--- src/rtl/lcd_char_driver.sv ---
// lcd_char_driver: HD44780 8-bit write-only driver. Waits out power-up, runs the
// four-command init sequence, then refreshes both 16-char lines forever from an
// external character source addressed by index.
// Optional feature: define LCD_FRAME_PULSE_EN to add the frame_done output.
module lcd_char_driver #(
   parameter int PWR_WAIT = 1500000,
   parameter int E_PULSE  = 12,
   parameter int CMD_WAIT = 2500,
   parameter int CLR_WAIT = 100000
) (
   input  logic       clk,
   input  logic       rst,
   output logic [4:0] index,
   input  logic [7:0] char_in,
   output logic       lcd_e,
   output logic       lcd_rs,
   output logic       lcd_rw,
   output logic [7:0] lcd_data,
   output logic       init_done
`ifdef LCD_FRAME_PULSE_EN
   ,
   output logic       frame_done
`endif
);

   // Zero-valued timing parameters behave as one cycle.
   localparam int PW   = (PWR_WAIT < 1) ? 1 : PWR_WAIT;
   localparam int EP   = (E_PULSE  < 1) ? 1 : E_PULSE;
   localparam int CW   = (CMD_WAIT < 1) ? 1 : CMD_WAIT;
   localparam int CLW  = (CLR_WAIT < 1) ? 1 : CLR_WAIT;
   localparam int M1   = (PW > EP) ? PW : EP;
   localparam int M2   = (CW > CLW) ? CW : CLW;
   localparam int MAXP = (M1 > M2) ? M1 : M2;
   localparam int CNT_W = (MAXP < 2) ? 1 : $clog2(MAXP + 1);

   localparam logic [CNT_W-1:0] PW_LAST  = CNT_W'(PW - 1);
   localparam logic [CNT_W-1:0] EP_LAST  = CNT_W'(EP - 1);
   localparam logic [CNT_W-1:0] CW_LAST  = CNT_W'(CW - 1);
   localparam logic [CNT_W-1:0] CLW_LAST = CNT_W'(CLW - 1);
   localparam logic [CNT_W-1:0] ONE      = CNT_W'(1);

   typedef enum logic [2:0] {
      S_PWR, S_INIT, S_ADDR, S_FETCH, S_SETUP, S_EHIGH, S_WAIT
   } state_t;

   state_t           state, state_nx;
   logic [CNT_W-1:0] cnt, cnt_nx;
   logic [1:0]       init_step, step_nx;
   logic [4:0]       index_nx;
   logic             e_nx, rs_nx, done_nx;
   logic [7:0]       data_nx;
   logic [CNT_W-1:0] wait_last;
   logic             wait_end;

   assign lcd_rw = 1'b0;

   // The only long wait is the one following the clear command (last init step).
   assign wait_last = (!init_done && init_step == 2'd3) ? CLW_LAST : CW_LAST;
   assign wait_end  = (state == S_WAIT) && (cnt == wait_last);

   // State and all bus outputs are registered so lcd_e/rs/data are glitch-free.
   always_ff @(posedge clk) begin
      if (rst) begin
         state     <= S_PWR;
         cnt       <= '0;
         init_step <= 2'd0;
         index     <= 5'd0;
         lcd_e     <= 1'b0;
         lcd_rs    <= 1'b0;
         lcd_data  <= 8'h00;
         init_done <= 1'b0;
      end else begin
         state     <= state_nx;
         cnt       <= cnt_nx;
         init_step <= step_nx;
         index     <= index_nx;
         lcd_e     <= e_nx;
         lcd_rs    <= rs_nx;
         lcd_data  <= data_nx;
         init_done <= done_nx;
      end
   end

   // Next-state logic; index is bumped as the fetch completes, so after slot 15
   // it reads 16 (line 2 address) and after slot 31 it has wrapped to 0.
   always_comb begin
      state_nx = state;
      cnt_nx   = cnt;
      step_nx  = init_step;
      index_nx = index;
      e_nx     = lcd_e;
      rs_nx    = lcd_rs;
      data_nx  = lcd_data;
      done_nx  = init_done;
      case (state)
         S_PWR: begin
            if (cnt == PW_LAST) begin
               cnt_nx   = '0;
               state_nx = S_INIT;
            end else begin
               cnt_nx = cnt + ONE;
            end
         end
         S_INIT: begin
            rs_nx = 1'b0;
            case (init_step)
               2'd0:    data_nx = 8'h38;
               2'd1:    data_nx = 8'h0C;
               2'd2:    data_nx = 8'h06;
               default: data_nx = 8'h01;
            endcase
            state_nx = S_SETUP;
         end
         S_ADDR: begin
            rs_nx    = 1'b0;
            data_nx  = {1'b1, index[4], 6'b0};
            state_nx = S_SETUP;
         end
         S_FETCH: begin
            if (cnt == ONE) begin
               cnt_nx   = '0;
               rs_nx    = 1'b1;
               data_nx  = char_in;
               index_nx = index + 5'd1;
               state_nx = S_SETUP;
            end else begin
               cnt_nx = cnt + ONE;
            end
         end
         S_SETUP: begin
            e_nx     = 1'b1;
            state_nx = S_EHIGH;
         end
         S_EHIGH: begin
            if (cnt == EP_LAST) begin
               cnt_nx   = '0;
               e_nx     = 1'b0;
               state_nx = S_WAIT;
            end else begin
               cnt_nx = cnt + ONE;
            end
         end
         S_WAIT: begin
            if (wait_end) begin
               cnt_nx = '0;
               if (!init_done) begin
                  if (init_step == 2'd3) begin
                     done_nx  = 1'b1;
                     state_nx = S_ADDR;
                  end else begin
                     step_nx  = init_step + 2'd1;
                     state_nx = S_INIT;
                  end
               end else if (lcd_rs && index[3:0] == 4'd0) begin
                  state_nx = S_ADDR;
               end else begin
                  state_nx = S_FETCH;
               end
            end else begin
               cnt_nx = cnt + ONE;
            end
         end
         default: state_nx = S_PWR;
      endcase
   end

`ifdef LCD_FRAME_PULSE_EN
   // One-cycle pulse as the wait after the slot-31 write ends (index already wrapped).
   always_ff @(posedge clk) begin
      if (rst) frame_done <= 1'b0;
      else     frame_done <= wait_end && init_done && lcd_rs && (index == 5'd0);
   end
`endif

endmodule

--- config.mk ---
export PLATFORM = ihp-sg13g2
export DESIGN_NAME = lcd_char_driver
export DESIGN_NICKNAME = d
export VERILOG_FILES = /design/src/rtl/lcd_char_driver.sv
export SDC_FILE = /design/constraint.sdc
export NUM_CORES = 1
export LEC_CHECK = 0
export BUFFER_PORTS_ARGS = -buffer_cell sg13g2_buf_1
export CAP_MARGIN = 10
export CORE_ASPECT_RATIO = 0.5
export CORE_MARGIN = 18
export CORE_UTILIZATION = 53
export CTS_BUF_LIST = sg13g2_buf_4 sg13g2_buf_8 sg13g2_buf_16
export CTS_CLUSTER_SIZE = 4
export DETAILED_ROUTE_END_ITERATION = 6
export GPL_ROUTABILITY_DRIVEN = 0
export PLACE_DENSITY_LB_ADDON = 0.25
export SLEW_MARGIN = 20
export SYNTH_ARGS = -nofsm -noshare
export SYNTH_HDL_FRONTEND = slang
export SYNTH_SLANG_ARGS = --single-unit
--- constraint.sdc ---
create_clock -name clk -period 1.7 [get_ports clk]
set_input_delay 0.34 -clock clk [delete_from_list [all_inputs] [get_ports clk]]
set_output_delay 0.34 -clock clk [all_outputs]
set_load 0.01 [all_outputs]
* After elaboration in Yosys (flattened, before gate mapping)
Cells that the tools add are included.
** Word-level totals
- Bits in registers :: 42
- Output and inout bits :: 17
** Cells by class
- Add/subtract/negate cells :: 3
- Equal/unequal tests :: 17
- Muxes and demuxes :: 23
- Bitwise logic cells :: 2
- Reductions and logical operators :: 19
** Operator list (number)
- 21-bit 2-to-1 mux :: 4
- 21-bit case mux with 4 select lines :: 1
- 8-bit case mux with 3 select lines :: 1
- 21-bit by 1-bit adder with 21-bit output, second input constant :: 1
- 21-bit by 1-bit == test with 1-bit output, second input constant :: 1
- 21-bit by 17-bit == test with 1-bit output :: 1
- 21-bit == test, second input constant :: 1
- 21-bit by 4-bit == test with 1-bit output, second input constant :: 1
- 3-bit case mux with 6 select lines :: 1
- 6-bit case mux with 3 select lines :: 1
- 17-bit 2-to-1 mux :: 1
- 3-bit 2-to-1 mux :: 5
- 2-bit AND reduction :: 5
- 3-bit == test, second input constant :: 3
- 8-bit 2-to-1 mux :: 1
- 2-bit != test, second input constant :: 4
- 4-bit AND reduction :: 2
- 3-bit by 2-bit == test with 1-bit output, second input constant :: 2
- 5-bit by 1-bit adder with 5-bit output, second input constant :: 1
- 1-bit 2-to-1 mux :: 5
- 2-bit == test, second input constant :: 2
- 4-bit zero test :: 1
- 1-bit case mux with 2 select lines :: 2
- 2-bit nonzero test :: 2
- other kinds (12) :: 15

* Logic depth before layout (Yosys ltp)
Gate-level depths: netlist (run 1).
- Depth in word-level cells :: 7
- Gate-level depth with buffers :: 9
- Gate-level depth less buffers :: 6

* Worst setup path after synthesis (run 1)
Ideal clock, no wire load.
- Path type :: flip-flop to flip-flop
- From :: register cnt[5]
- To :: register lcd_data[3]
- Setup time :: 126 ps
- Data arrival time :: 1212 ps
- Required time :: 1574 ps
- Path slack :: 362 ps
- Stages on the path, launching flop included :: 9
- Period minus slack after synthesis :: 1338 ps
- Path through :: dfrbpq_1 nor4_2 nand2_1 nor4_2 o21ai_1 buf_4 buf_16 nor2b_1 nor3_2
** On the way
- Word-level cells in the longest chain between the ends :: 3
** Ends and longest elaborated chain
- from (decl) :: line 47 : logic [CNT_W-1:0] cnt, cnt_nx;
- from (signal assigned) :: line 74 : cnt <= cnt_nx;
- 21-bit by 1-bit == test with 1-bit output :: line 120 : if (cnt == ONE) begin
- 2-bit != test (no line)
- 2-bit AND reduction (no line)
- to (signal assigned) :: line 79 : lcd_data <= data_nx;
- to (decl) :: line 18 : output logic [7:0] lcd_data,
Every way passes these cells.
A chain may end at the register's enable or synchronous reset.

* Worst setup path after layout (run 1)
- From :: register state[2]
- To :: register state[2]
** On the way
- Word-level cells in the longest chain between the ends :: 4
- Elaborated cells between the ends (all ways) :: 15
** Ends and longest elaborated chain
- from (decl) :: line 46 : state_t state, state_nx;
- from (signal assigned) :: line 73 : state <= state_nx;
- 3-bit == test :: line 59, 95
- 1-bit logical AND :: line 59 : assign wait_end = (state == S_WAIT) && (cnt == wait_last);
- 2-bit != test (no line)
- 4-bit AND reduction (no line)
Parallel ways exist; a longest one is shown, timed or not.

==> run metrics, run 1 <==
Die Y 102.6 µm; CTS H-tree lvls 3; pwr dens between 300 and 400 nW/µm²; fraction of layout cells with a size suffix above 1 0.04370; CP endpoint kind flop; core area 8544 µm²; commonest cells after routing, fill and taps aside dfrbpq_1 (42), tiehi (42), buf_1 (41); largest net degree at the start of global routing 9; Metal2 WL 4.437 mm; # port buffers 25; CTS tree done; Die X 169.2 µm; CTS buffer count 9; vias in the first global route 2353; flops & latches, synth 42; final max-slew violation count 0; Post-CTS Setup Inserts 0; Period Utilization, post-route 0.9012; top-area cell type share of the netlist area 0.4373; Clock Path Buffers 2; DR WL Metal4 280 µm; DR WL/cell 22.33 µm; post-DR vias/cell approximately 6.1; Synth area leader dfrbpq_1; Final Skew 0.006481 ns; fin crit period 1.532 ns; cts repair resizes 0; Final Hold Fails 0; Layout Nets 395; number of fill cells approximately 450; Top FF cell, synth dfrbpq_1; io pins 27; slew of the pin with the lowest slew margin 0.3178 ns; global-route wire length before repair ~15 mm; RSZ-0062 raised after global routing no; Layout area overhead 12.26%; max-fanout violation count 0; maximum VDD drop 4554 µV; max_cap viols 0; Mapped Avg Cell Area 15.43 µm²; Final ANT Viol Nets 0; Post-Syn Area approximately 4700 µm²; crit path max fanout 6; Critical Path AT 1.65 ns; Syn. warnings 1; FMAX 652.7 MHz; # Taps 0; Total GRT Usage 0.07200; area of the multi-input gates 2404 µm²; critical path class flop to flop; P_leak roughly 0.22 µW; root buf cell buf_4; # diodes 0; Vias about 2400; CTS hold repair buffers 0; Seq/Total Area, Yosys 0.4373; Mapped Cells 305; antenna violations before repair 0; total grt overflow 0; wire length on Metal3 around 4.0 mm; final wirelength roughly 8.7 mm; post-route setup TNS 0 ns; Rel. slew slack 0.8733; DRT Pass-1 Iters 4; run status finished clean; Row Count 17; Register Area 2058 µm²; clock slew seen by the registers of the worst setup and hold paths 0.05 ns; synth top area cells dfrbpq_1 (44%), nand2_1 (4.5%), nor2_1 (4.3%), xor2_1 (3.7%), a21oi_1 (3.7%); Final setup viols 0; initial drt markers 208; Initial Util 0.5506; required time of the critical path 1.82 ns; DP HPWL 6.866 mm; top layer used by detailed routing Metal5; die area 17370 µm²; post-synth cell types 35; Worst setup SP type flop; clock sink count 42; Worst Hold Class flop to flop; clock latency on the worst-skew pair 0.23 ns; DRC viols 0; Min Hold Slack 0.2928 ns
-- per-layer routing --
metal / global-route usage / vias to the layer above
Metal4: 0.001056 / 6
Metal3: 0.1170 / 68
Metal5: 0 / -
Metal1: - / 1212
Metal2: 0.1771 / 1076
-- sequential cells by signal, indices dropped and copies added (netlist names) --
| name | cells |
|---|---|
| lcd_e | 1 |
| lcd_data | 8 |
| init_done | 1 |
| cnt | 21 |
| init_step | 2 |
| state | 3 |
| index | 5 |
| lcd_rs | 1 |
-- synth_stat cells, drive strengths merged (11+ instances only) --
library cell,instances
and2,16
nand2b,12
buf,14
a21oi,20
nand2,29
nor3,17
nand3,18
dfrbpq,42
nor2,28
o21ai,16
nor4,11
xor2,12
-- area by class of cell --
type                    instances  share of cell area
tie cells                      43             0.05909
flip-flops and latches         42              0.3896
inverters                       7            0.007214
clock inverters                 6            0.006183
repair buffers                 42             0.05806
multi-input cells             240              0.4552
clock buffers                   9             0.02473
-- per-stage QoR --
step / utilization / cells / worst slack (ns) / area [µm²] / power (µW)
finish: 0.6182 / 389 / 0.1680 / 5282 / 1837
global route: 0.6182 / 389 / 0.03745 / 5282 / 1899
CTS: 0.6182 / 389 / 0.2075 / 5282 / 1847
detailed placement: 0.5991 / 374 / 0.2280 / 5118 / 1413
global placement: 0.5991 / 374 / 0.2795 / 5118 / 1412
floorplan: - / 346 / 0.3623 / 5002 / 1397
-- kinds of logic after synthesis --
family / after synthesis / synth area share
AND/OR/NAND/NOR: 170 / 0.3375
other: 2 / 0.003085
AO/OA/AOI/OAI: 45 / 0.09408
XOR/XNOR: 22 / 0.06788
buffers and inverters: 21 / 0.04859
flip-flops: 42 / 0.4373
multiplexers: 3 / 0.01157
-- final timing paths --
check              startpoint     endpoint  slack [ns]  depth (start not counted)
setup / recovery     state[2]     state[2]        0.17                          7
hold / removal    lcd_data[7]  lcd_data[7]        0.29                          2
setup reg to reg     state[2]     state[2]        0.17                          7
hold reg to reg   lcd_data[7]  lcd_data[7]        0.29                          2
-- report_power, final --
group | total (µW) | internal (µW) | switching (µW)
Combinational | 52.8 | 16.5 | 36.2
Sequential | 1340 | 1340 | 6.62
Clock | 439 | 205 | 234
-- worst max-delay path, cell delays in order (launching register included) --
cell      delay [ns]
dfrbpq_1        0.25
nor2b_1         0.20
nand2_1         0.17
or4_1           0.25
nor3_1          0.16
buf_1           0.16
o21ai_1         0.10
a21o_1          0.13
Note: power is estimated with default switching activity, not from simulation.
==> inputs of run 2 (changes only) <==
ABC_AREA = 1   (was default)
GPL_ROUTABILITY_DRIVEN = default   (was 0)
==> run metrics, run 2 <==
final max-slew violation count 0 (unchanged); Final Hold Fails 0 (unchanged); CTS H-tree lvls 3 (unchanged); crit path max fanout 6 (unchanged); core area 8544 µm² (unchanged); RSZ-0062 raised after global routing no; pwr dens 519.3 nW/µm² (+49%); root buf cell buf_4; maximum VDD drop 10650 µV (+130%); Post-Place Cells 427 (+14%); Layout area overhead 13.85%; flops & latches, synth 42 (unchanged); Final Cell Area 5383 µm² (+1.9%); Mapped Avg Cell Area 13.21 µm² (-14%); CTS hold repair buffers 0 (unchanged); # diodes 0 (unchanged); DRC viols 0 (unchanged); DRT Pass-1 Iters 6 (+2); Most flops, register cnt; # Taps 0 (unchanged); Post-synth top cells nand2_1 (64), nor2_1 (61), dfrbpq_1 (42); fin crit period 1.467 ns (-0.06469 ns); critical path class flop to flop; CTS buffer count 9 (unchanged); Hold Crit Depth 2 (unchanged); die area 17430 µm² (+0.36%); Initial Util 0.5534 (+0.002761); top-area cell type share of the netlist area 0.4352 (-0.002168); Metal4 global-route usage 0 (-0.001056); GR Metal3 Demand/Resource 0.1274 (+0.01045); Final setup viols 0 (unchanged); total grt overflow 0 (unchanged); max_cap viols 0 (unchanged); post-DR vias/cell 5.645 (-7.0%); max-fanout violation count 0 (unchanged); Critical Path AT 1.59 ns (-0.06 ns); DR WL/cell 20.40 µm (-8.6%); max reg flops 21 (unchanged); slew of the pin with the lowest slew margin 0.2794 ns (-0.03833 ns); Tot Pwr 2796 µW (+52%); Top FF cell, synth dfrbpq_1; Vias 2495 (+5.6%); Worst setup SP type flop; post-route setup TNS 0 ns (unchanged); Period Utilization, post-route 0.8631 (-0.03806); CTS tree done; cts repair resizes 0 (unchanged); Die Y 102.8 µm (+0.17%); antenna violations before repair 0 (unchanged); Reg2Reg Depth 10 (+3); Largest regs cnt: 21 flops, lcd_data: 8 flops, index: 5 flops; Metal2 GRT Util 0.1842 (+0.007024); initial drt markers 189 (-9.1%); CP endpoint kind flop; required time of the critical path 1.82 ns (about the same); io pins 27 (unchanged); global-route wire length before repair 15.34 mm (+5.4%); Worst Hold Class input pin to flop; clock latency on the worst-skew pair 0.24 ns (about the same); commonest cells after routing, fill and taps aside nand2_1 (64), nor2_1 (61), dfrbpq_1 (42), tiehi (42), inv_1 (41); Final ANT Viol Nets 0 (unchanged); clock slew seen by the registers of the worst setup and hold paths 0.05 ns (about the same); Placement Cell Area 5220 µm² (+2.0%); layer with the highest usage Metal2; Layout Nets 448 (+13%); Post-CTS Setup Inserts 0 (unchanged); clock sink count 42 (unchanged); DP HPWL 7.187 mm (+4.7%); Syn. warnings 1 (unchanged); FMAX 681.5 MHz (+4.4%); Row Count 17 (unchanged); Final Util 0.6301 (+0.01189); post-route insts no fill 442 (+14%); largest net degree at the start of global routing 9 (unchanged); P_leak 0.2117 µW (-4.8%); vias in the first global route 2574 (+9.4%); final wirelength 9.018 mm (+3.8%); synth top area cells dfrbpq_1 (44%), nand2_1 (9.8%), nor2_1 (9.4%), a21oi_1 (5.0%), nand3_1 (4.2%); # port buffers 25 (unchanged); Synth area leader dfrbpq_1; GP Congestion 0.5418; Mapped Cells 358 (+17%); Die X 169.6 µm (+0.19%); most common cell after layout, fill and taps aside nand2_1; fraction of layout cells with a size suffix above 1 0.08145 (+0.03775); post-synth cell types 33 (-5.7%); Seq/Total Area, Yosys 0.4352 (-0.002168); Final Skew 0.003608 ns (-0.002873 ns); Clock Path Buffers 2 (unchanged); Total GRT Usage 0.07629 (+0.004297); run status finished clean; most numerous cell in the Yosys netlist nand2_1; Post-Syn Area 4728 µm² (+0.50%); Rel. slew slack 0.8886 (+0.01529)
[run 2: cell types whose count changed in the layout (fill, tap and decap cells not counted), sizes merged, moves of 5 or more]
cell | previous run | this run
inv | 13 | 45
a21oi | 20 | 26
xnor2 | 10 | 4
and2 | 16 | 2
nor4 | 11 | 2
a21o | 7 | 2
nand4 | 10 | 5
nor2 | 28 | 70
nand2 | 29 | 69
buf | 51 | 44
xor2 | 12 | 3
or2 | 8 | 0
[run 2: metal layers]
metal / up-vias / routed length, µm
Metal1: 1313 / -
Metal5: - / 10
Metal3: 83 / 4288
Metal2: 1097 / 4256
Metal4: 2 / 463
[run 2: path summary, 6_finish.rpt]
kind	from	to	slack [ns]
min	rst	cnt[3]	0.30
min reg2reg	lcd_e	lcd_e	0.31
max reg2reg	state[0]	state[2]	0.23
max	state[0]	state[2]	0.23
[run 2: area by class of cell]
class                      count  area [µm²]
clock inverter                 6       32.66
clock buffer                   9       130.6
sequential                    42        2058
inverter                      39       230.4
tie                           43       312.1
multi-input combinational    268        2366
fill                         485        3161
timing repair buffer          35       254.0
[run 2: per-stage QoR]
stage	hold slack [ns]	worst slack, ns
floorplan	0.2947	0.5313
global placement	0.2909	0.2702
detailed placement	0.2911	0.2455
CTS	0.2907	0.2212
global route	0.3033	0.05666
finish	0.2965	0.2327
[run 2: critical path: stages, from the launching register on]
cell and delay (ns):
dfrbpq_1 0.28, inv_8 0.05, nand3_1 0.18, nor2_1 0.10, nand2b_1 0.07, nor2_1 0.08
nand3_1 0.22, nand2_2 0.13, nand2_2 0.10, nand2_2 0.04, nor2b_2 0.09
[run 2: logic make-up after synthesis]
| logic type | share of synthesized area |
|---|---|
| AOI/OAI and AO/OA | 0.09934 |
| buffers and inverters | 0.06140 |
| DFF | 0.4352 |
| other | 0.003070 |
| xor gates and xnor gates | 0.02149 |
| and+or+nand+nor | 0.3795 |
[run 2: where the power goes]
| part | total [µW] | internal, µW | switching [µW] |
|---|---|---|---|
| logic | 734 | 258 | 476 |
| registers | 1630 | 1550 | 79.7 |
| clock network | 436 | 205 | 231 |
| total | 2800 | 2010 | 787 |
